This run uses the ASAP7 PDK with modified .lib files. The gates' delay, capacitance and power values were changed, so the results differ from those of the original ASAP7. The other PDK files (.lef, .gds, wire RC) are unchanged.

`src/rtl/pc_gen.sv`:
```
// pc_gen: fetch program-counter generator with a return-address stack.
// Each cycle one next-PC source is chosen in fixed priority order:
// trap, redirect, stall, return, jump, then sequential PC+4.
// The return-address stack (RAS) is a circular buffer. Pushing when
// the stack is full overwrites the oldest entry. Popping when it is
// empty is ignored, and the PC falls through to PC+4.
module pc_gen #(
    parameter int               WIDTH        = 32,
    parameter logic [WIDTH-1:0] RESET_VECTOR = '0,
    parameter int               RAS_DEPTH    = 4,
    localparam int              CNT_W        = $clog2(RAS_DEPTH + 1)
) (
    input  logic             clk,
    input  logic             a_reset_n,
    input  logic             i_stall,
    input  logic             i_trap,
    input  logic [WIDTH-1:0] i_trap_vector,
    input  logic             i_redirect,
    input  logic [WIDTH-1:0] i_redirect_target,
    input  logic             i_jump,
    input  logic [WIDTH-1:0] i_jump_target,
    input  logic             i_call,
    input  logic             i_ret,
    output logic [WIDTH-1:0] o_pc,
    output logic             o_misaligned,
    output logic [CNT_W-1:0] o_ras_count,
    output logic             o_ras_empty,
    output logic             o_ras_full
);

    localparam int PTR_W = $clog2(RAS_DEPTH);

    // Winning next-PC source for the current cycle. A call is a jump
    // that also pushes onto the RAS, so it has its own value.
    typedef enum logic [2:0] {
        SEL_TRAP,
        SEL_REDIRECT,
        SEL_HOLD,
        SEL_RET,
        SEL_CALL,
        SEL_JUMP,
        SEL_SEQ
    } next_sel_t;

    logic [WIDTH-1:0] r_pc;
    logic [PTR_W-1:0] r_wr_ptr;    // slot the next push writes to
    logic [CNT_W-1:0] r_count;
    logic [WIDTH-1:0] r_ras_mem [RAS_DEPTH];

    logic [WIDTH-1:0] w_pc_plus4;
    logic [PTR_W-1:0] w_top_ptr;   // slot holding the most recent push
    logic [PTR_W-1:0] w_inc_ptr;
    logic             w_full;
    logic             w_empty;
    next_sel_t        w_sel;

    // Pick the winning next-PC source and compute the RAS pointer neighbours.
    always_comb begin
        // NOTE: every signal gets a default first, so no path through this block can infer a latch.
        w_sel      = SEL_SEQ;
        w_pc_plus4 = r_pc + WIDTH'(4);
        w_full     = (r_count == CNT_W'(RAS_DEPTH));
        w_empty    = (r_count == '0);
        w_top_ptr  = (r_wr_ptr == '0) ? PTR_W'(RAS_DEPTH - 1) : r_wr_ptr - PTR_W'(1);
        w_inc_ptr  = (r_wr_ptr == PTR_W'(RAS_DEPTH - 1)) ? '0 : r_wr_ptr + PTR_W'(1);

        if (i_trap) begin
            w_sel = SEL_TRAP;
        end else if (i_redirect) begin
            w_sel = SEL_REDIRECT;
        end else if (i_stall) begin
            w_sel = SEL_HOLD;
        end else if (i_ret) begin
            // The return beats a jump even when the stack is empty.
            // In that case it falls through to the sequential PC.
            w_sel = w_empty ? SEL_SEQ : SEL_RET;
        end else if (i_jump) begin
            w_sel = i_call ? SEL_CALL : SEL_JUMP;
        end
    end

    // PC register and RAS bookkeeping; reset clears count and pointer immediately.
    always_ff @(posedge clk or negedge a_reset_n) begin
        if (!a_reset_n) begin
            r_pc     <= RESET_VECTOR;
            r_wr_ptr <= '0;
            r_count  <= '0;
        end else begin
            // NOTE: state registers use non-blocking assignment so every register samples pre-edge values.
            unique case (w_sel)
                SEL_TRAP: begin
                    r_pc     <= i_trap_vector;
                    r_wr_ptr <= '0;
                    r_count  <= '0;
                end
                SEL_REDIRECT: r_pc <= i_redirect_target;
                SEL_HOLD:     r_pc <= r_pc;
                SEL_RET: begin
                    r_pc     <= r_ras_mem[w_top_ptr];
                    r_wr_ptr <= w_top_ptr;
                    r_count  <= r_count - CNT_W'(1);
                end
                SEL_CALL: begin
                    r_pc     <= i_jump_target;
                    r_wr_ptr <= w_inc_ptr;
                    if (!w_full) begin
                        r_count <= r_count + CNT_W'(1);
                    end
                end
                SEL_JUMP: r_pc <= i_jump_target;
                default:  r_pc <= w_pc_plus4;
            endcase
        end
    end

    // Return-address storage; a call writes PC+4 into the next slot.
    always_ff @(posedge clk) begin
        // NOTE: the entries have no reset, because count and pointer alone decide which entries are valid.
        if (w_sel == SEL_CALL) begin
            r_ras_mem[r_wr_ptr] <= w_pc_plus4;
        end
    end

    assign o_pc         = r_pc;
    assign o_misaligned = |r_pc[1:0];
    assign o_ras_count  = r_count;
    assign o_ras_empty  = w_empty;
    assign o_ras_full   = w_full;

endmodule

```
`config.mk`:
```
export PLATFORM = asap7
export DESIGN_NAME = pc_gen
export DESIGN_NICKNAME = d
export VERILOG_FILES = /design/src/rtl/pc_gen.sv
export SDC_FILE = /design/constraint.sdc
export NUM_CORES = 1
export LEC_CHECK = 0
export CAP_MARGIN = 10
export CORE_MARGIN = 1
export CORE_UTILIZATION = 44
export CORNER = TC
export CTS_BUF_LIST = BUFx16f_ASAP7_75t_R
export CTS_CLUSTER_SIZE = 12
export DETAILED_ROUTE_END_ITERATION = 16
export DONT_BUFFER_PORTS = 1
export GPL_ROUTABILITY_DRIVEN = 0
export GPL_TIMING_DRIVEN = 0
export RECOVER_POWER = 100
export SLEW_MARGIN = 5
export SYNTH_ARGS = -nofsm -noshare
export SYNTH_HDL_FRONTEND = slang
export SYNTH_SLANG_ARGS = --single-unit
export TC_NLDM_LIB_FILES = /design/modified/asap7sc7p5t_AO_RVT_TT_nldm_211120.lib /design/modified/asap7sc7p5t_INVBUF_RVT_TT_nldm_220122.lib /design/modified/asap7sc7p5t_OA_RVT_TT_nldm_211120.lib /design/modified/asap7sc7p5t_SIMPLE_RVT_TT_nldm_211120.lib /design/modified/asap7sc7p5t_SEQ_RVT_TT_nldm_220123.lib
export TNS_END_PERCENT = 50
```
`constraint.sdc`:
```
# times in ps, capacitances in fF
create_clock -name clk -period 395 [get_ports clk]
set_input_delay 79 -clock clk [delete_from_list [all_inputs] [get_ports clk]]
set_output_delay 79 -clock clk [all_outputs]
set_load 0.5 [all_outputs]
```
`asap7_excerpts/config.mk`:
```
# Excerpt of asap7/config.mk
# The design's config.mk overrides what is set with ?=.
export DONT_USE_CELLS          = *x1p*_ASAP7* *xp*_ASAP7*
export DONT_USE_CELLS          += SDF* ICG*
export IO_PLACER_H             ?= M4
export IO_PLACER_V             ?= M5
export PLACE_DENSITY ?= 0.60
export MIN_ROUTING_LAYER       ?= M2
export MIN_CLK_ROUTING_LAYER   ?= M4
export MAX_ROUTING_LAYER       ?= M7
```
`asap7_excerpts/tech.lef`:
```
# Excerpt of asap7/lef/asap7_tech_1x_201209.lef
LAYER M1
  TYPE ROUTING ;
  DIRECTION VERTICAL ;
  PITCH 0.036 ;
  WIDTH 0.018 ;
END M1
LAYER M2
  TYPE ROUTING ;
  DIRECTION HORIZONTAL ;
  WIDTH 0.018 ;
  PITCH 0.045 0.036 ;
END M2
LAYER M3
  TYPE ROUTING ;
  DIRECTION VERTICAL ;
  PITCH 0.036 ;
  WIDTH 0.018 ;
END M3
LAYER M4
  TYPE ROUTING ;
  DIRECTION HORIZONTAL ;
  PITCH 0.048 ;
  WIDTH 0.024 ;
END M4
LAYER M5
  TYPE ROUTING ;
  DIRECTION VERTICAL ;
  PITCH 0.048 ;
  WIDTH 0.024 ;
END M5
LAYER M6
  TYPE ROUTING ;
  DIRECTION HORIZONTAL ;
  PITCH 0.064 ;
  WIDTH 0.032 ;
END M6
LAYER M7
  TYPE ROUTING ;
  DIRECTION VERTICAL ;
  PITCH 0.064 ;
  WIDTH 0.032 ;
  TYPE ROUTING ;
  DIRECTION VERTICAL ;
END M7
# Excerpt of asap7/lef/asap7sc7p5t_28_R_1x_220121a.lef
SITE asap7sc7p5t
  CLASS CORE ;
  SIZE 0.054 BY 0.270 ;
END asap7sc7p5t
```
`asap7_excerpts/setRC.tcl`:
```
# Excerpt of asap7/setRC.tcl
# kohm/um and fF/um, for estimates until the routed wires are extracted.
set_layer_rc -layer M2 -resistance 4.62311E-02 -capacitance 1.84542E-01
set_layer_rc -layer M3 -resistance 3.63251E-02 -capacitance 1.53955E-01
set_layer_rc -layer M4 -resistance 2.03083E-02 -capacitance 1.89434E-01
set_layer_rc -layer M5 -resistance 1.93005E-02 -capacitance 1.71593E-01
set_layer_rc -layer M6 -resistance 1.18619E-02 -capacitance 1.76146E-01
set_layer_rc -layer M7 -resistance 1.25311E-02 -capacitance 1.47030E-01
set_wire_rc -signal -resistance 3.23151E-02 -capacitance 1.73323E-01
set_wire_rc -clock -resistance 5.13971E-02 -capacitance 1.44549E-01
```
`asap7_excerpts/modified/cells.lib`:
```
/* Modified .lib (not the original ASAP7 values) */
/* An excerpt, not the whole library; the values are the modified ones that the flow read. It holds,
   for a selection of cell families, the type with the most instances after synthesis of the first
   run. Some cells of the worst setup path after layout of the first run are included. Delay tables
   are given for some arcs of that path, cut to the rows and columns near its slews and loads. Of an
   arc's conditions, only those that set its delay on the path are kept. The other tables are
   samples, cut to their first index points. Units and nominal conditions, the same in each file,
   are given once. Other cells, attributes and tables are omitted. */
/* /design/modified/asap7sc7p5t_AO_RVT_TT_nldm_211120.lib (modified) */
library (asap7sc7p5t_AO_RVT_TT_nldm_211120) {
  delay_model : table_lookup;
  capacitive_load_unit (1,ff);
  leakage_power_unit : "1pW";
  time_unit : "1ps";
  voltage_unit : "1V";
  nom_voltage : 0.7;
  lu_table_template (delay_template_7x7_x1) {
    variable_1 : input_net_transition;
    variable_2 : total_output_net_capacitance;
  }
  cell (AO21x1_ASAP7_75t_R) {
    area : 0.08748;
    leakage_power () {
      value : 90.9998;
    }
    pin (Y) {
      direction : output;
      function : "(A1 * A2) + (B)";
    }
    pin (A1) {
      direction : input;
      capacitance : 0.522663;
      rise_capacitance : 0.522663;
      fall_capacitance : 0.51463;
    }
    pin (A2) {
      direction : input;
      capacitance : 0.535819;
      rise_capacitance : 0.535819;
      fall_capacitance : 0.535433;
    }
    pin (B) {
      direction : input;
      capacitance : 0.536493;
      rise_capacitance : 0.530639;
      fall_capacitance : 0.536493;
    }
  }
  cell (AOI22x1_ASAP7_75t_R) {
    area : 0.1458;
    pin (Y) {
      direction : output;
      function : "(!A1 * !B1) + (!A1 * !B2) + (!A2 * !B1) + (!A2 * !B2)";
      timing () {
        related_pin : "B1";
        timing_sense : negative_unate;
        timing_type : combinational;
        when : "(!A1 * A2 * B2)";
        cell_rise (delay_template_7x7_x1) {
          index_1 ("10, 20, 40");
          index_2 ("0.72, 1.44");
          values ( \
            "15.5015, 18.6558", \
            "18.4398, 21.671", \
            "23.0631, 26.8007" \
          );
        }
      }
    }
    pin (A1) {
      direction : input;
      capacitance : 1.00697;
      rise_capacitance : 1.00697;
      fall_capacitance : 0.990469;
    }
    pin (A2) {
      direction : input;
      capacitance : 1.13314;
      rise_capacitance : 1.13309;
      fall_capacitance : 1.13314;
    }
    pin (B1) {
      direction : input;
      capacitance : 0.918808;
      rise_capacitance : 0.918808;
      fall_capacitance : 0.917921;
    }
    pin (B2) {
      direction : input;
      capacitance : 1.05407;
      rise_capacitance : 1.0409;
      fall_capacitance : 1.05407;
    }
  }
}
/* /design/modified/asap7sc7p5t_INVBUF_RVT_TT_nldm_220122.lib (modified) */
library (asap7sc7p5t_INVBUF_RVT_TT_nldm_211120) {
  lu_table_template (delay_template_7x7_x1) {
    variable_1 : input_net_transition;
    variable_2 : total_output_net_capacitance;
  }
  cell (BUFx2_ASAP7_75t_R) {
    area : 0.0729;
    leakage_power () {
      value : 94.1339;
    }
    pin (Y) {
      direction : output;
      function : "A";
    }
    pin (A) {
      direction : input;
      capacitance : 0.523593;
      rise_capacitance : 0.523593;
      fall_capacitance : 0.523545;
    }
  }
  cell (BUFx3_ASAP7_75t_R) {
    area : 0.08748;
    pin (Y) {
      direction : output;
      function : "A";
      timing () {
        related_pin : "A";
        timing_sense : positive_unate;
        timing_type : combinational;
        cell_fall (delay_template_7x7_x1) {
          index_1 ("5, 10, 20, 40");
          index_2 ("1.44, 2.88, 5.76");
          values ( \
            "19.6346, 22.2627, 26.698", \
            "21.6328, 24.2684, 28.7018", \
            "25.9866, 28.599, 33.0079", \
            "33.3097, 36.058, 40.6131" \
          );
        }
      }
    }
    pin (A) {
      direction : input;
      capacitance : 0.616998;
      rise_capacitance : 0.616998;
      fall_capacitance : 0.616975;
    }
  }
  cell (INVx1_ASAP7_75t_R) {
    area : 0.04374;
    leakage_power () {
      value : 28.6489;
    }
    pin (Y) {
      direction : output;
      function : "!A";
      timing () {
        related_pin : "A";
        timing_sense : negative_unate;
        timing_type : combinational;
        cell_rise (delay_template_7x7_x1) {
          index_1 ("5, 10, 20");
          index_2 ("0.72, 1.44, 2.88");
          values ( \
            "7.87415, 11.219, 17.7561", \
            "9.91727, 13.2421, 19.7367", \
            "13.2162, 17.4062, 24.1276" \
          );
        }
      }
    }
    pin (A) {
      direction : input;
      capacitance : 0.619928;
      rise_capacitance : 0.619928;
      fall_capacitance : 0.619647;
    }
  }
}
/* /design/modified/asap7sc7p5t_OA_RVT_TT_nldm_211120.lib (modified) */
library (asap7sc7p5t_OA_RVT_TT_nldm_211120) {
  lu_table_template (delay_template_7x7_x1) {
    variable_1 : input_net_transition;
    variable_2 : total_output_net_capacitance;
  }
  power_lut_template (power_template_7x7_x1) {
    variable_1 : input_transition_time;
    variable_2 : total_output_net_capacitance;
  }
  cell (OA21x2_ASAP7_75t_R) {
    area : 0.10206;
    leakage_power () {
      value : 158.262;
    }
    pin (Y) {
      direction : output;
      function : "(A1 * B) + (A2 * B)";
      timing () {
        related_pin : "A1";
        timing_sense : positive_unate;
        timing_type : combinational;
        cell_rise (delay_template_7x7_x1) {
          index_1 ("5, 10, 20");
          index_2 ("1.44, 2.88");
          values ( \
            "14.9348, 17.546", \
            "16.0116, 18.6211", \
            "18.3555, 20.9253" \
          );
        }
      }
      internal_power () {
        related_pin : "B";
        when : "(!A1 * A2)";
        rise_power (power_template_7x7_x1) {
          index_1 ("5, 10, 20");
          index_2 ("1.44, 2.88, 5.76");
          values ( \
            "0.188795, 0.197919, 0.207175", \
            "0.18477, 0.193619, 0.203112", \
            "0.180222, 0.184318, 0.194629" \
          );
        }
      }
    }
    pin (A1) {
      direction : input;
      capacitance : 0.388279;
      rise_capacitance : 0.383001;
      fall_capacitance : 0.388279;
    }
    pin (A2) {
      direction : input;
      capacitance : 0.409424;
      rise_capacitance : 0.408747;
      fall_capacitance : 0.409424;
    }
    pin (B) {
      direction : input;
      capacitance : 0.400858;
      rise_capacitance : 0.400858;
      fall_capacitance : 0.395578;
    }
  }
}
/* /design/modified/asap7sc7p5t_SIMPLE_RVT_TT_nldm_211120.lib (modified) */
library (asap7sc7p5t_SIMPLE_RVT_TT_nldm_211120) {
  lu_table_template (delay_template_7x7_x1) {
    variable_1 : input_net_transition;
    variable_2 : total_output_net_capacitance;
  }
  power_lut_template (power_template_7x7_x1) {
    variable_1 : input_transition_time;
    variable_2 : total_output_net_capacitance;
  }
  cell (AND2x2_ASAP7_75t_R) {
    area : 0.08748;
    leakage_power () {
      value : 91.3695;
    }
    pin (Y) {
      direction : output;
      function : "(A * B)";
      timing () {
        related_pin : "A";
        timing_sense : positive_unate;
        timing_type : combinational;
        cell_rise (delay_template_7x7_x1) {
          index_1 ("5, 10");
          index_2 ("1.44, 2.88");
          values ( \
            "21.1913, 25.099", \
            "22.5123, 26.4082" \
          );
        }
      }
    }
    pin (A) {
      direction : input;
      capacitance : 0.333495;
      rise_capacitance : 0.333495;
      fall_capacitance : 0.324371;
    }
    pin (B) {
      direction : input;
      capacitance : 0.363162;
      rise_capacitance : 0.362957;
      fall_capacitance : 0.363162;
    }
  }
  cell (NAND2x1_ASAP7_75t_R) {
    area : 0.08748;
    leakage_power () {
      value : 81.1996;
    }
    pin (Y) {
      direction : output;
      function : "(!A) + (!B)";
      timing () {
        related_pin : "A";
        timing_sense : negative_unate;
        timing_type : combinational;
        cell_rise (delay_template_7x7_x1) {
          index_1 ("5, 10");
          index_2 ("0.72, 1.44");
          values ( \
            "11.2073, 14.4086", \
            "13.0599, 16.3663" \
          );
        }
      }
      internal_power () {
        related_pin : "B";
        rise_power (power_template_7x7_x1) {
          index_1 ("5, 10");
          index_2 ("0.72, 1.44");
          values ( \
            "0.248186, 0.258058", \
            "0.238422, 0.246157" \
          );
        }
      }
    }
    pin (A) {
      direction : input;
      capacitance : 0.901067;
      rise_capacitance : 0.901067;
      fall_capacitance : 0.868114;
    }
    pin (B) {
      direction : input;
      capacitance : 0.901201;
      rise_capacitance : 0.899847;
      fall_capacitance : 0.901201;
    }
  }
  cell (NOR2x1_ASAP7_75t_R) {
    area : 0.08748;
    leakage_power () {
      value : 68.1121;
    }
    pin (Y) {
      direction : output;
      function : "(!A * !B)";
      timing () {
        related_pin : "A";
        timing_sense : negative_unate;
        timing_type : combinational;
        cell_rise (delay_template_7x7_x1) {
          index_1 ("5, 10, 20");
          index_2 ("0.72, 1.44, 2.88");
          values ( \
            "7.02708, 9.15136, 13.3362", \
            "8.16553, 10.3066, 14.5132", \
            "9.97305, 12.3555, 16.5847" \
          );
        }
      }
    }
    pin (A) {
      direction : input;
      capacitance : 0.971319;
      rise_capacitance : 0.934831;
      fall_capacitance : 0.971319;
    }
    pin (B) {
      direction : input;
      capacitance : 0.986665;
      rise_capacitance : 0.986665;
      fall_capacitance : 0.984269;
    }
  }
  cell (OR3x1_ASAP7_75t_R) {
    area : 0.08748;
    leakage_power () {
      value : 61.2476;
    }
    pin (Y) {
      direction : output;
      function : "(A) + (B) + (C)";
    }
    pin (A) {
      direction : input;
      capacitance : 0.502783;
      rise_capacitance : 0.502783;
      fall_capacitance : 0.501;
    }
    pin (B) {
      direction : input;
      capacitance : 0.470103;
      rise_capacitance : 0.460482;
      fall_capacitance : 0.470103;
    }
    pin (C) {
      direction : input;
      capacitance : 0.470346;
      rise_capacitance : 0.459827;
      fall_capacitance : 0.470346;
    }
  }
  cell (OR4x1_ASAP7_75t_R) {
    area : 0.10206;
    pin (Y) {
      direction : output;
      function : "(A) + (B) + (C) + (D)";
      timing () {
        related_pin : "B";
        timing_sense : positive_unate;
        timing_type : combinational;
        cell_fall (delay_template_7x7_x1) {
          index_1 ("20, 40, 80");
          index_2 ("0.72, 1.44");
          values ( \
            "45.0436, 49.925", \
            "50.6123, 55.4773", \
            "59.2679, 64.394" \
          );
        }
      }
    }
    pin (A) {
      direction : input;
      capacitance : 0.506749;
      rise_capacitance : 0.506749;
      fall_capacitance : 0.503623;
    }
    pin (B) {
      direction : input;
      capacitance : 0.469077;
      rise_capacitance : 0.459913;
      fall_capacitance : 0.469077;
    }
    pin (C) {
      direction : input;
      capacitance : 0.46561;
      rise_capacitance : 0.456475;
      fall_capacitance : 0.46561;
    }
    pin (D) {
      direction : input;
      capacitance : 0.482147;
      rise_capacitance : 0.471573;
      fall_capacitance : 0.482147;
    }
  }
  cell (OR5x1_ASAP7_75t_R) {
    area : 0.11664;
    pin (Y) {
      direction : output;
      function : "(A) + (B) + (C) + (D) + (E)";
      timing () {
        related_pin : "E";
        timing_sense : positive_unate;
        timing_type : combinational;
        cell_fall (delay_template_7x7_x1) {
          index_1 ("10, 20, 40, 80");
          index_2 ("1.44, 2.88, 5.76");
          values ( \
            "61.2612, 70.0043, 84.2377", \
            "63.5291, 72.265, 86.4961", \
            "67.4222, 76.1458, 90.3751", \
            "73.3397, 82.185, 96.5453" \
          );
        }
      }
    }
    pin (A) {
      direction : input;
      capacitance : 0.439162;
      rise_capacitance : 0.439162;
      fall_capacitance : 0.438002;
    }
    pin (B) {
      direction : input;
      capacitance : 0.399217;
      rise_capacitance : 0.389433;
      fall_capacitance : 0.399217;
    }
    pin (C) {
      direction : input;
      capacitance : 0.397805;
      rise_capacitance : 0.38774;
      fall_capacitance : 0.397805;
    }
    pin (D) {
      direction : input;
      capacitance : 0.398341;
      rise_capacitance : 0.388485;
      fall_capacitance : 0.398341;
    }
    pin (E) {
      direction : input;
      capacitance : 0.430052;
      rise_capacitance : 0.419483;
      fall_capacitance : 0.430052;
    }
  }
  cell (TIEHIx1_ASAP7_75t_R) {
    area : 0.04374;
    leakage_power () {
      value : 0.648856;
    }
    pin (H) {
      direction : output;
      function : "1";
    }
  }
  cell (XNOR2x2_ASAP7_75t_R) {
    area : 0.16038;
    leakage_power () {
      value : 134.826;
    }
    pin (Y) {
      direction : output;
      function : "(A * B) + (!A * !B)";
      timing () {
        related_pin : "A";
        timing_sense : positive_unate;
        timing_type : combinational;
        when : "B";
        cell_rise (delay_template_7x7_x1) {
          index_1 ("5, 10");
          index_2 ("1.44, 2.88");
          values ( \
            "20.3331, 23.7646", \
            "21.4052, 24.8363" \
          );
        }
      }
    }
    pin (A) {
      direction : input;
      capacitance : 0.953202;
      rise_capacitance : 0.949025;
      fall_capacitance : 0.953202;
    }
    pin (B) {
      direction : input;
      capacitance : 0.921541;
      rise_capacitance : 0.921541;
      fall_capacitance : 0.819055;
    }
  }
}
/* /design/modified/asap7sc7p5t_SEQ_RVT_TT_nldm_220123.lib (modified) */
library (asap7sc7p5t_SEQ_RVT_TT_nldm_220123) {
  lu_table_template (delay_template_7x7) {
    variable_1 : input_net_transition;
    variable_2 : total_output_net_capacitance;
  }
  power_lut_template (passive_power_template_7x1) {
    variable_1 : input_transition_time;
  }
  cell (DFFASRHQNx1_ASAP7_75t_R) {
    area : 0.37908;
    pin (QN) {
      direction : output;
      function : "IQN";
      timing () {
        related_pin : "CLK";
        timing_sense : non_unate;
        timing_type : rising_edge;
        cell_fall (delay_template_7x7) {
          index_1 ("10, 20");
          index_2 ("1.44, 2.88");
          values ( \
            "58.6607, 67.5665", \
            "61.9526, 70.8601" \
          );
        }
      }
    }
    pin (CLK) {
      direction : input;
      capacitance : 0.481415;
      rise_capacitance : 0.481415;
      fall_capacitance : 0.47954;
    }
    pin (D) {
      direction : input;
      capacitance : 0.584146;
      rise_capacitance : 0.584146;
      fall_capacitance : 0.581105;
    }
    pin (RESETN) {
      direction : input;
      capacitance : 0.769382;
      rise_capacitance : 0.769382;
      fall_capacitance : 0.766817;
    }
    pin (SETN) {
      direction : input;
      capacitance : 1.12263;
      rise_capacitance : 1.12033;
      fall_capacitance : 1.12263;
    }
    ff (IQN,IQNN) {
      clear : "!SETN";
      clocked_on : "CLK";
      next_state : "!D";
      preset : "!RESETN";
    }
  }
  cell (DFFHQNx1_ASAP7_75t_R) {
    area : 0.2916;
    leakage_power () {
      value : 128.653;
    }
    pin (QN) {
      direction : output;
      function : "IQN";
    }
    pin (CLK) {
      direction : input;
      capacitance : 0.493725;
      rise_capacitance : 0.493446;
      fall_capacitance : 0.493725;
      internal_power () {
        when : "(!D * !QN)";
        fall_power (passive_power_template_7x1) {
          index_1 ("5, 10");
          values ( \
            "0.614006, 0.610333" \
          );
        }
      }
    }
    pin (D) {
      direction : input;
      capacitance : 0.581175;
      rise_capacitance : 0.581175;
      fall_capacitance : 0.577934;
    }
    ff (IQN,IQNN) {
      clocked_on : "CLK";
      next_state : "!D";
    }
  }
}
```
# results with the modified .lib
# --- After elaboration in Yosys (flattened, before gate mapping) ---
# Memories as Yosys holds them, arrays and structs flattened.
# Cells that the tools add are included.
# W data, S select, Z words.
totals:
  mem_bits_rw: 128
  reg_bits: 37
  memories: 1
  input_bits: 104
memory_table:
  columns: ["memory", "words", "word_bits", "rd", "rd_clocked_by_memory_dff", "write_ports", "line", "text"]
  rows:
  - ["r_ras_mem", 4, 32, 1, 0, 1, "48", "logic [WIDTH-1:0] r_ras_mem [RAS_DEPTH];"]
op_classes:
  addsub: 5
  mux: 15
  n_reduce_logical: 7
  n_eq_ne: 8
op_table:
  columns: ["cell", "n"]
  rows:
  - ["$pmux W32 S5", 1]
  - ["$add A32 B3 Y32 const B", 1]
  - ["$mux W3", 6]
  - ["$eq A3 B3 Y1 const B", 3]
  - ["$pmux W3 S3", 1]
  - ["$eq A3 B2 Y1 const B", 2]
  - ["$logic_not A3 Y1", 2]
  - ["$mux W2", 3]
  - ["$pmux W2 S3", 1]
  - ["$reduce_or A2 Y1", 2]
  - ["$add A3 B1 Y3 const B", 1]
  - ["$eq A3 B1 Y1 const B", 1]
  - ["$mux W1", 3]
  - ["$reduce_bool A3 Y1", 1]
  - ["$sub A3 B1 Y3 const B", 1]
  - ["$add A2 B1 Y2 const B", 1]
  - ["$eq A2 B2 Y1 const B", 1]
  - ["$logic_not A2 Y1", 1]
  - ["$ne A2 B2 Y1 const B", 1]
  - ["$reduce_and A2 Y1", 1]
  - ["$sub A2 B1 Y2 const B", 1]

# --- Logic depth before layout (Yosys ltp) ---
# Gate-level depths: netlist of the first run.
depth:
  depth_word: 9
  ltp_mapped: 10

# --- Worst setup path after synthesis of the first run ---
# Ideal clock, no wire load.
synth_timing:
  path_type: "reg2reg"
  startpoint: "reg r_pc[2], in the netlist o_pc[2]"
  endpoint: "reg r_pc[30], in the netlist o_pc[30]"
  setup_ps: 7.9
  path_stages_with_launch: 11
  slack_ps: -53.3
  synth_period_minus_slack_ps: 448.3
  n_path_buf: 4
  arrival_time_ps: 440.4
  path_cell_list: "DFFASRHQNx1 > BUFx6f > OR5x1 > OR5x1 > BUFx3 > OR4x1 > BUFx3 > OR4x1 > AO21x1 > OA211x2 > BUFx3"
synth_via:
  elab_chain_len: 2
synth_lines:
  columns: ["element", "line", "text"]
  rows:
  - ["start: declaration", "45", "logic [WIDTH-1:0] r_pc;"]
  - ["start signal: assignment", "92", "r_pc <= i_trap_vector;"]
  - ["start signal: assignment", "96", "SEL_REDIRECT: r_pc <= i_redirect_target;"]
  - ["start signal: assignment", "97", "SEL_HOLD: r_pc <= r_pc;"]
  - ["$add A32 B3 Y32", "61", "w_pc_plus4 = r_pc + WIDTH'(4);"]
  - ["$pmux W32 S5", "90", "unique case (w_sel)"]
# Every way passes these cells.
# A chain may end at the register's enable or synchronous reset.

# --- Worst setup path in the final report of the first run ---
layout_timing:
  startpoint: "reg r_pc[6], in the netlist o_pc[6]"
  endpoint: "reg r_pc[25], in the netlist o_pc[25]"
# Same word-level chain as after synthesis.

# --- The excerpt's cells in the synthesized netlist of the first run ---
synth_cell_usage:
  columns: ["lib_cell", "n", "area_um2"]
  rows:
  - ["BUFx2", 222, 16.184]
  - ["NAND2x1", 190, 16.621]
  - ["OA21x2", 168, 17.146]
  - ["DFFHQNx1", 128, 37.325]
  - ["INVx1", 111, 4.855]
  - ["AO21x1", 55, 4.811]
  - ["OR3x1", 39, 3.412]
  - ["DFFASRHQNx1", 37, 14.026]
  - ["XNOR2x2", 19, 3.047]
  - ["NOR2x1", 15, 1.312]
  - ["AND2x2", 12, 1.050]
  - ["OR4x1", 8, 0.816]
  - ["OR5x1", 7, 0.816]
  - ["BUFx3", 7, 0.612]
  - ["AOI22x1", 2, 0.292]
  - ["TIEHIx1", 1, 0.044]
  - ["other types (17)", 165, 20.966]
  - ["total", 1186, 143.336]

# --- Cell delays on the worst setup path of the routed design of the first run ---
# Loads are pin plus wire capacitance. Wire resistance can move a delay away from a plain table lookup.
layout_path_start:
  path_type: "reg2reg"
  launch_clock_arrival_ps: 72.6
layout_arcs:
  columns: ["lib_cell", "arc", "edge_in_out", "input_wire_delay_ps", "in_slew_ps", "output_load_fF", "cell_delay_ps"]
  rows:
  - ["DFFASRHQNx1", "CLK to QN", "rise to fall", 0.0, 15.3, 2.11, 64.4]
  - ["OR5x1", "E to Y", "fall to fall", 0.2, 32.6, 2.78, 73.8]
  - ["OR5x1", "C to Y", "fall to fall", 0.7, 38.2, 3.27, 75.4]
  - ["OR4x1", "B to Y", "fall to fall", 0.8, 42.9, 1.32, 55.3]
  - ["BUFx6f", "A to Y", "fall to fall", 0.1, 23.1, 3.74, 26.7]
  - ["BUFx3", "A to Y", "fall to fall", 1.1, 11.8, 3.87, 26.2]
  - ["OR3x1", "B to Y", "fall to fall", 0.7, 16.8, 1.67, 41.6]
  - ["AO21x1", "A2 to Y", "fall to fall", 0.1, 23.0, 1.04, 28.2]
  - ["AOI22x1", "B1 to Y", "fall to rise", 0.1, 14.5, 1.06, 18.3]
layout_path_end:
  arrival_time_ps: 486.5
  t_required_ps: 446.4
  slack_ps: -40.2

# results with the modified .lib
==> impl_results.md, run 1 <==
- Clock slew at reported path FFs: 15 ps
- TritonCTS buffer count: 17
- RR Startpoint: o_pc[6]$_DFFE_PN0N_
- Share of layout cells above drive strength 1: between 40% and 50%
- Most instantiated flip-flop cell in the synthesis netlist: DFFHQNx1_ASAP7_75t_R
- Area overhead of the layout relative to synthesis: 7.18%
- Placed wire-length estimate after detailed placement: 2820 µm
- Number of placed I/O pins: ~140
- CTS tree: done
- CTS H-tree lvls: 4
- Max-cap viol count: 0
- M3 wire len: 1850 µm
- Overall power of the completed layout: 1.93 mW
- Worst R2R Path Depth: 8
- Startpoint type of the worst setup path: flip-flop
- Setup Viol. Count Final: 62
- Cell at the root of the clock tree: BUFx16f_ASAP7_75t_R
- Final critical-path required period: 435 ps
- Final routed wirelength across all metal layers: between 4000 and 5000 µm
- Global-route wire length before repair: about 5700 µm
- Gate family responsible for the most delay along the worst path: simple AND/OR/NAND/NOR gates
- Part of the power in the clock network: about a third
- Switching power: slightly below 500 µW
- # fillers: ~1700
- Static power due to leakage: 106 nW
- Post-Syn Area per Cell: around 0.12 µm²
- Number of nets still failing antenna checks after routing: 0
- IR Drop Worst-Case VDD: between 5 and 6 mV
- Count of input and output buffers: 0
- Total congestion overflow after global routing: 0
- Net Sw Frac: around 25%
- Cell with the largest stage delay on the worst path: OR5x1_ASAP7_75t_R
- Endpoint of the worst hold-timing path: o_pc[31]$_DFFE_PN0N_
- Number of flip-flops and latches in the synthesized netlist: between 150 and 200
- Die boundary width: roughly 20 µm
- Total core area: 320 µm²
- Cell breakdown of the critical path: OR5x1 -> OR5x1 -> OR4x1 -> BUFx6f -> BUFx3 -> OR3x1 -> AO21x1 -> AOI22x1
- Max Clk Rate: approximately 2300 MHz
- Worst Min Path Start: i_redirect_target[31]
- Run status: finished with violations
- Largest stage delay on the critical path: 75 ps
- Die span in y: approximately 20 µm
- Area share of the largest cell type after synthesis: about a quarter
- Number of stages on the worst hold path: 3
- Clock latency of the later-clocked register in the worst-skew pair: approximately 75 ps
- Total DRC errors in the routed layout: 0
- Unrepaired setup endpoints after global routing: yes
- Pin count of the biggest net entering global routing: 38
- Comb power frac: 29.1%
- Min setup slack post-route: -40.2 ps
- Full die area: between 400 and 500 µm²
- Register-to-register setup slack: -40 ps
- Post-detailed-route via-to-cell ratio: just under 8
- Count of buffer and inverter cells on the critical path: 2
- Violated checks: negative setup slack
- Synthesized instance count: ~1200
- Dominant cell type by area after synthesis: DFFHQNx1_ASAP7_75t_R
- Cell repeated most along the worst path: OR5x1_ASAP7_75t_R
- Detail Route M4 WL: a little over 400 µm
- End of the worst register-to-register path: o_pc[25]$_DFFE_PN0N_
- Share of flip-flops with an asynchronous set or reset: around 22%
- Worst-case hold slack: ~42 ps
- Number of nets at the end of the flow: between 1000 and 1500
- Largest cells by area after synthesis: DFFHQNx1_ASAP7_75t_R 26%, OA21x2_ASAP7_75t_R 12%, NAND2x1_ASAP7_75t_R 12%, BUFx2_ASAP7_75t_R 11%, DFFASRHQNx1_ASAP7_75t_R 9.8%
- Final hold violation count: 0
- Cell with the most instances after synthesis: BUFx2_ASAP7_75t_R
- Top sig layer: M7
- Critical path origin: o_pc[6]$_DFFE_PN0N_
- Hold Crit Class: primary input to flip-flop
- # clock sinks: about 170
- Initial cell density of the core: approximately 45%
- Row count: between 60 and 70
- Area of the mapped netlist: about 140 µm²
- Top cell types by occurrence after synthesis: 222 x BUFx2_ASAP7_75t_R, 190 x NAND2x1_ASAP7_75t_R, 168 x OA21x2_ASAP7_75t_R
- Router iterations before antenna repair: 4
- CP Data Required Time: about 450 ps
- Post-route standard cell area excluding fillers: roughly 150 µm²
- Number of antenna diodes: 0
- Measured slew at the worst slew-check pin: roughly 240 ps
- Final clock skew: about 8.4 ps
- Category of the worst setup path capture point: flip-flop
- Largest fanout of any net on the critical path: 5
- Cell-internal power: 1.45 mW
- Worst EP arrival: about 500 ps
- Yosys warns: 1
- Post-synthesis cell type count: 33
- Critical path class: flip-flop to flip-flop
- Number of violations reported at the end of detailed-routing iteration 0: 263
- Cell area after placement: between 100 and 150 µm²
- Maximum buffer depth of the clock tree: 2
- Worst slew margin: around a quarter
- Routed M2 length: roughly 1600 µm
- Average wire per standard cell: just under 3 µm
- Core Util, Final: a little under half
- Relative contribution of sequential cells to total power: around 38%
- Tot GR Track Use: a little under an eighth
- Sequential-to-total area share from yosys stat: a little over a third
- Final Max Tran Viols: 0
- Number of global-route vias before repair: between 9000 and 10000
- Number of vias after detailed routing: roughly 11000
- Post-route fraction of the period consumed by the critical path: 110%
- Power density cells: ~13000 mW/mm²
logic make-up (layout without fill, tap and decap cells):
family	after synthesis	in the layout	synth area share, %
AO/OA/AOI/OAI	356	356	27.6
XOR/XNOR	20	20	2.24
buffers and inverters	341	340	15.2
flip-flops	165	165	35.8
other	1	37	0.0305
AND/OR/NAND/NOR	303	303	19.1
worst max-delay path by stage:
stage	end	slack, ps	cells after the start
final	o_pc[25]$_DFFE_PN0N_	-40	8
after CTS	o_pc[31]$_DFFE_PN0N_	-62	9
after floorplan	o_pc[30]$_DFFE_PN0N_	-53	10
after detailed placement	r_ras_mem[1][31]$_DFFE_PP_	-98	10
after global placement	r_ras_mem[1][31]$_DFFE_PP_	-97	10
after global routing	o_pc[31]$_DFFE_PN0N_	-47	7
registers in the layout (all words and copies together), names as in the netlist:
name,flops
r_wr_ptr,2
r_ras_mem,128
o_pc,32
o_ras_count,3
through the flow:
step                      cells  worst slack, ps  TNS (ps)
after floorplan            1222            -53.3     -1397
after global placement     1354            -97.3     -7432
after detailed placement   1354            -98.4     -7282
after CTS                  1375            -61.8     -2722
after global routing       1353            -47.3     -1505
final                      1353            -40.2     -1240
final cells by class:
| cell class | count | area [µm²] | share of cell area [%] |
|---|---|---|---|
| Inverter | 111 | 4.86 | 3.16 |
| Multi-Input combinational cell | 679 | 70.4 | 45.8 |
| Timing Repair Buffer | 11 | 1.11 | 0.721 |
| Buffer | 187 | 14.2 | 9.22 |
| Sequential cell | 165 | 51.4 | 33.4 |
| Clock buffer | 17 | 5.45 | 3.55 |
| Tap cell | 132 | 3.85 | 2.51 |
| Tie cell | 37 | 1.62 | 1.05 |
| Clock inverter | 14 | 0.802 | 0.522 |
what timing repair did:
| item | CTS | global route |
|---|---|---|
| resized for setup | 4 | 29 |
| hold buffers | 1 | 0 |
| setup buffers | 7 | 3 |
| pin swaps | 14 | 24 |
| hold endpoints to repair | 37 | 0 |
| endpoints found under the setup margin | 72 | 72 |
| cloned | 0 | 0 |
layout by cell type (no fill, tap or decap), types with 5 or more instances in the layout:
cell type / synthesis / layout
OR4x1_ASAP7_75t_R: 8 / 8
OR5x1_ASAP7_75t_R: 7 / 7
AO222x2_ASAP7_75t_R: 26 / 26
OA22x2_ASAP7_75t_R: 8 / 8
AO21x1_ASAP7_75t_R: 55 / 55
OR3x1_ASAP7_75t_R: 39 / 39
AOI21x1_ASAP7_75t_R: 5 / 5
TIEHIx1_ASAP7_75t_R: 1 / 37
OA21x2_ASAP7_75t_R: 168 / 168
BUFx2_ASAP7_75t_R: 222 / 161
INVx1_ASAP7_75t_R: 111 / 116
INVx2_ASAP7_75t_R: 0 / 5
OAI21x1_ASAP7_75t_R: 14 / 14
BUFx16f_ASAP7_75t_R: 0 / 17
OA211x2_ASAP7_75t_R: 63 / 63
BUFx6f_ASAP7_75t_R: 1 / 5
BUFx3_ASAP7_75t_R: 7 / 32
DFFHQNx1_ASAP7_75t_R: 128 / 128
NOR2x1_ASAP7_75t_R: 15 / 14
AND4x1_ASAP7_75t_R: 8 / 8
NAND2x1_ASAP7_75t_R: 190 / 190
AND3x1_ASAP7_75t_R: 8 / 8
OR2x2_ASAP7_75t_R: 9 / 9
DFFASRHQNx1_ASAP7_75t_R: 37 / 37
XNOR2x2_ASAP7_75t_R: 19 / 19
AO22x1_ASAP7_75t_R: 8 / 8
AND2x2_ASAP7_75t_R: 12 / 8
tightest hold or removal path: cells and delay by family:
| family | cells | cell delay [ps] |
|---|---|---|
| compound gates | 2 | 38 |
| simple gates | 1 | 12 |
metal layers:
layer / vias to the layer above / track usage [%]
M7: - / 0
M6: 4 / 0
M5: 4 / 4.08
M4: 142 / 3.82
M2: 5954 / 27.9
M1: 3876 / -
M3: 671 / 22.9
power groups by stage:
stage / clock, mW / combinational [mW] / sequential (mW)
floorplan: 0 / 0.519 / 0.731
CTS: 0.646 / 0.570 / 0.725
finish: 0.644 / 0.562 / 0.725
global placement: 0 / 0.578 / 0.739
global route: 0.661 / 0.588 / 0.730
detailed placement: 0 / 0.580 / 0.739
Power figures use the tool's default switching activity.
==> inputs of run 2 (changes only) <==
CORE_UTILIZATION = 30   (was 44)
# results with the modified .lib
==> run 2 against run 1 <==
  * The flow still finishes with violations (negative setup slack)
  * Critical path depth is 1 lower
  * Power is 1.2% higher
  * Register-to-register slack gained 3 ps
  * Maximum frequency up 0.60%
  * Sequential power hardly changed
  * Critical path type unchanged
==> impl_results.md, run 2 (synthesis results as in run 1) <==
- Run status: finished with violations
- Violated checks: negative setup slack
- Gate family responsible for the most delay along the worst path: simple AND/OR/NAND/NOR gates
- Hold Crit Class: primary input to flip-flop
- TritonCTS buffer count: 17 (unchanged)
- # clock sinks: 165 (unchanged)
- Max-cap viol count: 0 (unchanged)
- Number of placed I/O pins: 142 (unchanged)
- CTS tree: done
- Initial cell density of the core: 30.4% (-14 points)
- Most used cells in the layout excluding fill and tap cells: 190 x NAND2x1_ASAP7_75t_R, 168 x OA21x2_ASAP7_75t_R, 162 x BUFx2_ASAP7_75t_R
- Total DRC errors in the routed layout: 0 (unchanged)
- Largest fanout of any net on the critical path: 5 (unchanged)
- Measured slew at the worst slew-check pin: 244 ps (+0.388 ps)
- Post-detailed-route via-to-cell ratio: 7.60 (-3.5%)
- Clock slew at reported path FFs: 17 ps (+2 ps)
- Cell-internal power: 1.45 mW (+0.37%)
- Category of the worst setup path capture point: flip-flop
- Unrepaired setup endpoints after global routing: yes
- Overall power of the completed layout: 1.95 mW (+1.2%)
- CTS H-tree lvls: 4 (unchanged)
- Die span in y: 23.9 µm (+19%)
- Number of violations reported at the end of detailed-routing iteration 0: 221 (-16%)
- Share of layout cells above drive strength 1: 44.0% (+0.42 points)
- Average wire per standard cell: 3.00 µm (+0.42%)
- Router iterations before antenna repair: 4 (unchanged)
- Flip-flop count of the largest register, all copies and words added: 128 (unchanged)
- Worst Min Path Start: i_redirect_target[31]
- Number of global-route vias before repair: 9440 (+1.1%)
- Number of nets at the end of the flow: 1314 (+0.076%)
- Cell breakdown of the critical path: OR5x1 -> OR5x1 -> OR4x1 -> BUFx6f -> OR4x1 -> AO21x1 -> AOI22x1
- Row count: 80 (+21%)
- Min setup slack post-route: -37.6 ps (+2.59 ps)
- Final hold violation count: 0 (unchanged)
- Post-route standard cell area excluding fillers: 155 µm² (+1.0%)
- Die boundary width: 23.9 µm (+19%)
- Final critical-path required period: 433 ps (-2.59 ps)
- Final clock skew: 7.88 ps (-0.526 ps)
- RR Startpoint: o_pc[4]$_DFFE_PN0N_
- Area overhead of the layout relative to synthesis: 8.26%
- Cell area after placement: 150 µm² (+0.55%)
- IR Drop Worst-Case VDD: 5.49 mV (+3.8%)
- Tot GR Track Use: 8.71% (-3.3 points)
- Core Util, Final: 32.9% (-15 points)
- Number of nets still failing antenna checks after routing: 0 (unchanged)
- Cell with the largest stage delay on the worst path: OR5x1_ASAP7_75t_R
- Total congestion overflow after global routing: 0 (unchanged)
- Largest stage delay on the critical path: 70 ps (-6 ps)
- Most common cell after layout, fill and taps aside: NAND2x1_ASAP7_75t_R
- Final routed wirelength across all metal layers: 4150 µm (+2.6%)
- Final Max Tran Viols: 0 (unchanged)
- Maximum buffer depth of the clock tree: 2 (unchanged)
- Pin count of the biggest net entering global routing: 38 (unchanged)
- Worst slew margin: 23.6% (-0.12 points)
- Largest register by flop count: r_ras_mem
- Net Sw Frac: 25.7% (+0.61 points)
- Clock latency of the later-clocked register in the worst-skew pair: 76 ps (about the same)
- Critical path class: flip-flop to flip-flop
- Number of vias after detailed routing: 10500 (-1.4%)
- Static power due to leakage: 107 nW (+1.0%)
- Power density cells: 12600 mW/mm² (+0.18%)
- Worst EP arrival: 486 ps (about the same)
- Relative contribution of sequential cells to total power: 37.0% (-0.5 points)
- Total core area: 471 µm² (+47%)
- Global-route wire length before repair: 5840 µm (+2.5%)
- Max Clk Rate: 2310 MHz (+0.60%)
- Post-route fraction of the period consumed by the critical path: 110% (-0.66 points)
- Count of input and output buffers: 0 (unchanged)
- Cell at the root of the clock tree: BUFx16f_ASAP7_75t_R
- Worst-case hold slack: 40.0 ps (-2.46 ps)
- CP Data Required Time: 449 ps (+2 ps)
- Comb power frac: 28.8% (-0.3 points)
- Placed wire-length estimate after detailed placement: 2990 µm (+5.8%)
- Number of antenna diodes: 0 (unchanged)
- Count of buffer and inverter cells on the critical path: 1 (-1)
- Full die area: 569 µm² (+42%)
- # fillers: 2219 (+27%)
- Critical path origin: o_pc[4]$_DFFE_PN0N_
- Part of the power in the clock network: 34.2% (+0.9 points)
- Switching power: 503 µW (+3.6%)
- Setup Viol. Count Final: 51 (-18%)
- Startpoint type of the worst setup path: flip-flop
-- run 2: repair_timing --
action / CTS / global route
hold buffers: 1 / 0
endpoints found under the setup margin: 73 / 85
gates cloned: 1 / 0
hold endpoints to repair: 37 / 0
resized for setup: 10 / 22
pin swaps: 16 / 25
setup buffers: 6 / 9
-- run 2: layout make-up --
| class | instances | area, µm² | area share [%] |
|---|---|---|---|
| clock buffers | 17 | 5.45 | 3.51 |
| inverters | 111 | 4.86 | 3.13 |
| plain buffers | 182 | 14.0 | 9.02 |
| well taps | 160 | 4.67 | 3.01 |
| flip-flops and latches | 165 | 51.4 | 33.1 |
| tie cells | 37 | 1.62 | 1.04 |
| multi-input cells | 679 | 70.4 | 45.4 |
| clock inverters | 15 | 1.15 | 0.742 |
| repair buffers | 17 | 1.69 | 1.09 |
-- run 2: path summary, 6_finish.rpt --
kind	end	slack (ps)	cells past startpoint
worst max register to register	o_pc[31]$_DFFE_PN0N_	-38	7
worst max-delay path	o_pc[31]$_DFFE_PN0N_	-38	7
worst min-delay path	o_pc[31]$_DFFE_PN0N_	40	3
max in group asynchronous	o_pc[13]$_DFFE_PN0N_	282	1
min in group asynchronous	o_pc[1]$_DFFE_PN0P_	54	1
worst min register to register	r_ras_mem[2][29]$_DFFE_PP_	60	2
-- run 2: metrics by stage --
stage,worst slack (ps),TNS (ps),cells
after floorplan,-53.3,-1397,1222
after global placement,-96.6,-7709,1382
after detailed placement,-97.6,-7805,1382
after CTS,-63.6,-2829,1399
after global routing,-45.0,-934,1383
final,-37.6,-623,1383
-- run 2: power groups by stage --
stage / sequential [mW] / combinational, mW / clock, mW
2_1_floorplan: 0.731 / 0.519 / 0
3_3_place_gp: 0.738 / 0.581 / 0
3_5_place_dp: 0.739 / 0.582 / 0
4_1_cts: 0.725 / 0.568 / 0.670
5_1_grt: 0.729 / 0.590 / 0.687
6_report: 0.724 / 0.563 / 0.668
-- run 2: tightest hold or removal path, delay by kind of cell --
family | cells | cell delay [ps]
compound gates | 2 | 38
simple gates | 1 | 12
-- run 2: layer usage --
| metal | GRT usage (%) | up-vias | routed length, µm |
|---|---|---|---|
| M7 | 0 | - | 0 |
| M6 | 0 | 0 | 0 |
| M5 | 2.23 | 0 | 139 |
| M4 | 2.00 | 113 | 329 |
| M3 | 17.6 | 608 | 1980 |
| M2 | 20.6 | 5906 | 1700 |
| M1 | - | 3879 | - |
==> inputs of run 3 (changes only) <==
CORE_UTILIZATION = 45   (was 30)
# results with the modified .lib
==> run 3 against run 2 <==
  * The run still ends with negative setup slack unresolved
  * First-iteration DRC count shrank 5.4%
  * Critical path depth is the same
  * Maximum frequency shrank 0.46%
  * Global-route usage grew 3.7 points
  * Clock skew grew 2.9 ps
  * Sequential share of layout area grew 0.37 points
  * Setup slack lost 2.0 ps
  * Utilization grew 16 points
  * Register-to-register slack lost 2 ps
  * Clock power is essentially flat
  * Final cell count shrank 2.7%
==> impl_results.md, run 3 (synthesis results as in run 1) <==
- Run status: finished with violations
- Violated checks: negative setup slack
- Share of layout cells above drive strength 1: 43.6% (-0.37 points)
- Largest fanout of any net on the critical path: 4 (-1)
- Final routed wirelength across all metal layers: 4050 µm (-2.2%)
- Startpoint type of the worst setup path: flip-flop
- Tot GR Track Use: 12.4% (+3.7 points)
- Largest register by flop count: r_ras_mem
- TritonCTS buffer count: 17 (unchanged)
- Hold Crit Class: primary input to flip-flop
- Pin count of the biggest net entering global routing: 38 (unchanged)
- Placed wire-length estimate after detailed placement: 2810 µm (-5.9%)
- Global-route wire length before repair: 5690 µm (-2.5%)
- Average wire per standard cell: 3.01 µm (+0.52%)
- CP Data Required Time: 448 ps (about the same)
- IR Drop Worst-Case VDD: 5.23 mV (-4.7%)
- Critical path class: flip-flop to flip-flop
- Final hold violation count: 0 (unchanged)
- Number of violations reported at the end of detailed-routing iteration 0: 209 (-5.4%)
- Most common cell after layout, fill and taps aside: NAND2x1_ASAP7_75t_R
- Worst EP arrival: 488 ps (about the same)
- Setup Viol. Count Final: 54 (+5.9%)
- Initial cell density of the core: 45.8% (+15 points)
- Die span in y: 19.8 µm (-17%)
- Area overhead of the layout relative to synthesis: 7.06%
- Die boundary width: 19.8 µm (-17%)
- Final Max Tran Viols: 0 (unchanged)
- Maximum buffer depth of the clock tree: 2 (unchanged)
- Min setup slack post-route: -39.6 ps (-1.99 ps)
- CTS H-tree lvls: 4 (unchanged)
- Flip-flop count of the largest register, all copies and words added: 128 (unchanged)
- Cell area after placement: 149 µm² (-0.58%)
- Measured slew at the worst slew-check pin: 247 ps (+2.81 ps)
- CTS tree: done
- Final clock skew: 10.7 ps (+2.86 ps)
- Most used cells in the layout excluding fill and tap cells: 190 x NAND2x1_ASAP7_75t_R, 168 x OA21x2_ASAP7_75t_R, 163 x BUFx2_ASAP7_75t_R
- # clock sinks: 165 (unchanged)
- Row count: 65 (-19%)
- Post-route standard cell area excluding fillers: 153 µm² (-1.1%)
- Clock slew at reported path FFs: 15 ps (-2 ps)
- Number of vias after detailed routing: 10600 (+0.45%)
- Post-route fraction of the period consumed by the critical path: 110% (+0.50 points)
- Number of global-route vias before repair: 9383 (-0.60%)
- Total DRC errors in the routed layout: 0 (unchanged)
- Number of antenna diodes: 0 (unchanged)
- Clock latency of the later-clocked register in the worst-skew pair: 79 ps (+3 ps)
- Power density cells: 12700 mW/mm² (+0.46%)
- Category of the worst setup path capture point: flip-flop
- Number of nets still failing antenna checks after routing: 0 (unchanged)
- Router iterations before antenna repair: 4 (unchanged)
- Unrepaired setup endpoints after global routing: yes
- Total core area: 313 µm² (-34%)
- Count of input and output buffers: 0 (unchanged)
- Cell at the root of the clock tree: BUFx16f_ASAP7_75t_R
- Worst slack at placement: -100 ps (-2.47 ps)
- Full die area: 394 µm² (-31%)
- Static power due to leakage: 106 nW (-1.3%)
- Max Clk Rate: 2300 MHz (-0.46%)
- Number of nets at the end of the flow: 1306 (-0.61%)
- Number of placed I/O pins: 142 (unchanged)
- Max-cap viol count: 0 (unchanged)
- Final critical-path required period: 435 ps (+1.99 ps)
- Total congestion overflow after global routing: 0 (unchanged)
- Worst slew margin: 22.8% (-0.88 points)
- Post-detailed-route via-to-cell ratio: 7.85 (+3.3%)
run 3: final timing paths:
check / startpoint / to / slack, ps / depth (start not counted)
worst max-delay path: o_pc[6]$_DFFE_PN0N_ / o_pc[31]$_DFFE_PN0N_ / -40 / 7
worst min-delay path: i_redirect_target[25] / o_pc[25]$_DFFE_PN0N_ / 40 / 3
worst max register to register: o_pc[6]$_DFFE_PN0N_ / o_pc[31]$_DFFE_PN0N_ / -40 / 7
worst min register to register: r_ras_mem[2][26]$_DFFE_PP_ / r_ras_mem[2][26]$_DFFE_PP_ / 60 / 2
max in group asynchronous: a_reset_n / o_pc[10]$_DFFE_PN0N_ / 282 / 1
min in group asynchronous: a_reset_n / o_pc[27]$_DFFE_PN0N_ / 61 / 1
run 3: stage by stage:
stage / hold slack [ps] / TNS, ps / total power [mW] / std cells / utilization, %
after floorplan: 58.3 / -1397 / 1.25 / 1222 / -
after global placement: 59.2 / -7104 / 1.32 / 1352 / 47.7
after detailed placement: 59.1 / -7344 / 1.32 / 1352 / 47.7
after CTS: 39.6 / -3108 / 1.96 / 1371 / 49.5
after global routing: 37.1 / -1468 / 1.99 / 1345 / 49.1
final: 40.0 / -968 / 1.94 / 1345 / 49.1
run 3: per-layer routing:
| metal | wire (µm) | global-route usage (%) | vias up |
|---|---|---|---|
| M1 | - | - | 3863 |
| M2 | 1610 | 28.9 | 5893 |
| M3 | 1910 | 24.7 | 667 |
| M4 | 410 | 4.12 | 130 |
| M5 | 128 | 2.92 | 0 |
| M6 | 0 | 0 | 0 |
| M7 | 0 | 0 | - |
run 3: worst max-delay path, stage by stage (launching register included):
cell and delay [ps]:
DFFASRHQNx1_ASAP7_75t_R 65, OR5x1_ASAP7_75t_R 74, OR5x1_ASAP7_75t_R 73, OR4x1_ASAP7_75t_R 55, BUFx6f_ASAP7_75t_R 27, OR4x1_ASAP7_75t_R 63, AO21x1_ASAP7_75t_R 36, AOI22x1_ASAP7_75t_R 18
run 3: cell type report:
cell class                      instances  area, µm²
Fill cell                            1719        159
Multi-Input combinational cell        679       70.5
Sequential cell                       165       51.4
Buffer                                174       13.0
Clock buffer                           17       5.45
Inverter                              111       4.86
Tap cell                              130       3.79
Timing Repair Buffer                   17       1.76
Tie cell                               37       1.62
Clock inverter                         15       1.14
run 3: what timing repair did:
action	CTS	global route
pin swaps	20	24
endpoints found under the setup margin	72	80
gates resized for setup	3	24
hold buffers	1	0
endpoints found under the hold margin	37	0
setup buffers	10	6
run 3: power by group:
| group | leakage, nW | switching [mW] | internal, mW |
|---|---|---|---|
| logic | 79.9 | 0.202 | 0.349 |
| clock network | 6.69 | 0.230 | 0.437 |
| registers | 19.1 | 0.0667 | 0.657 |
| total | 106 | 0.499 | 1.44 |
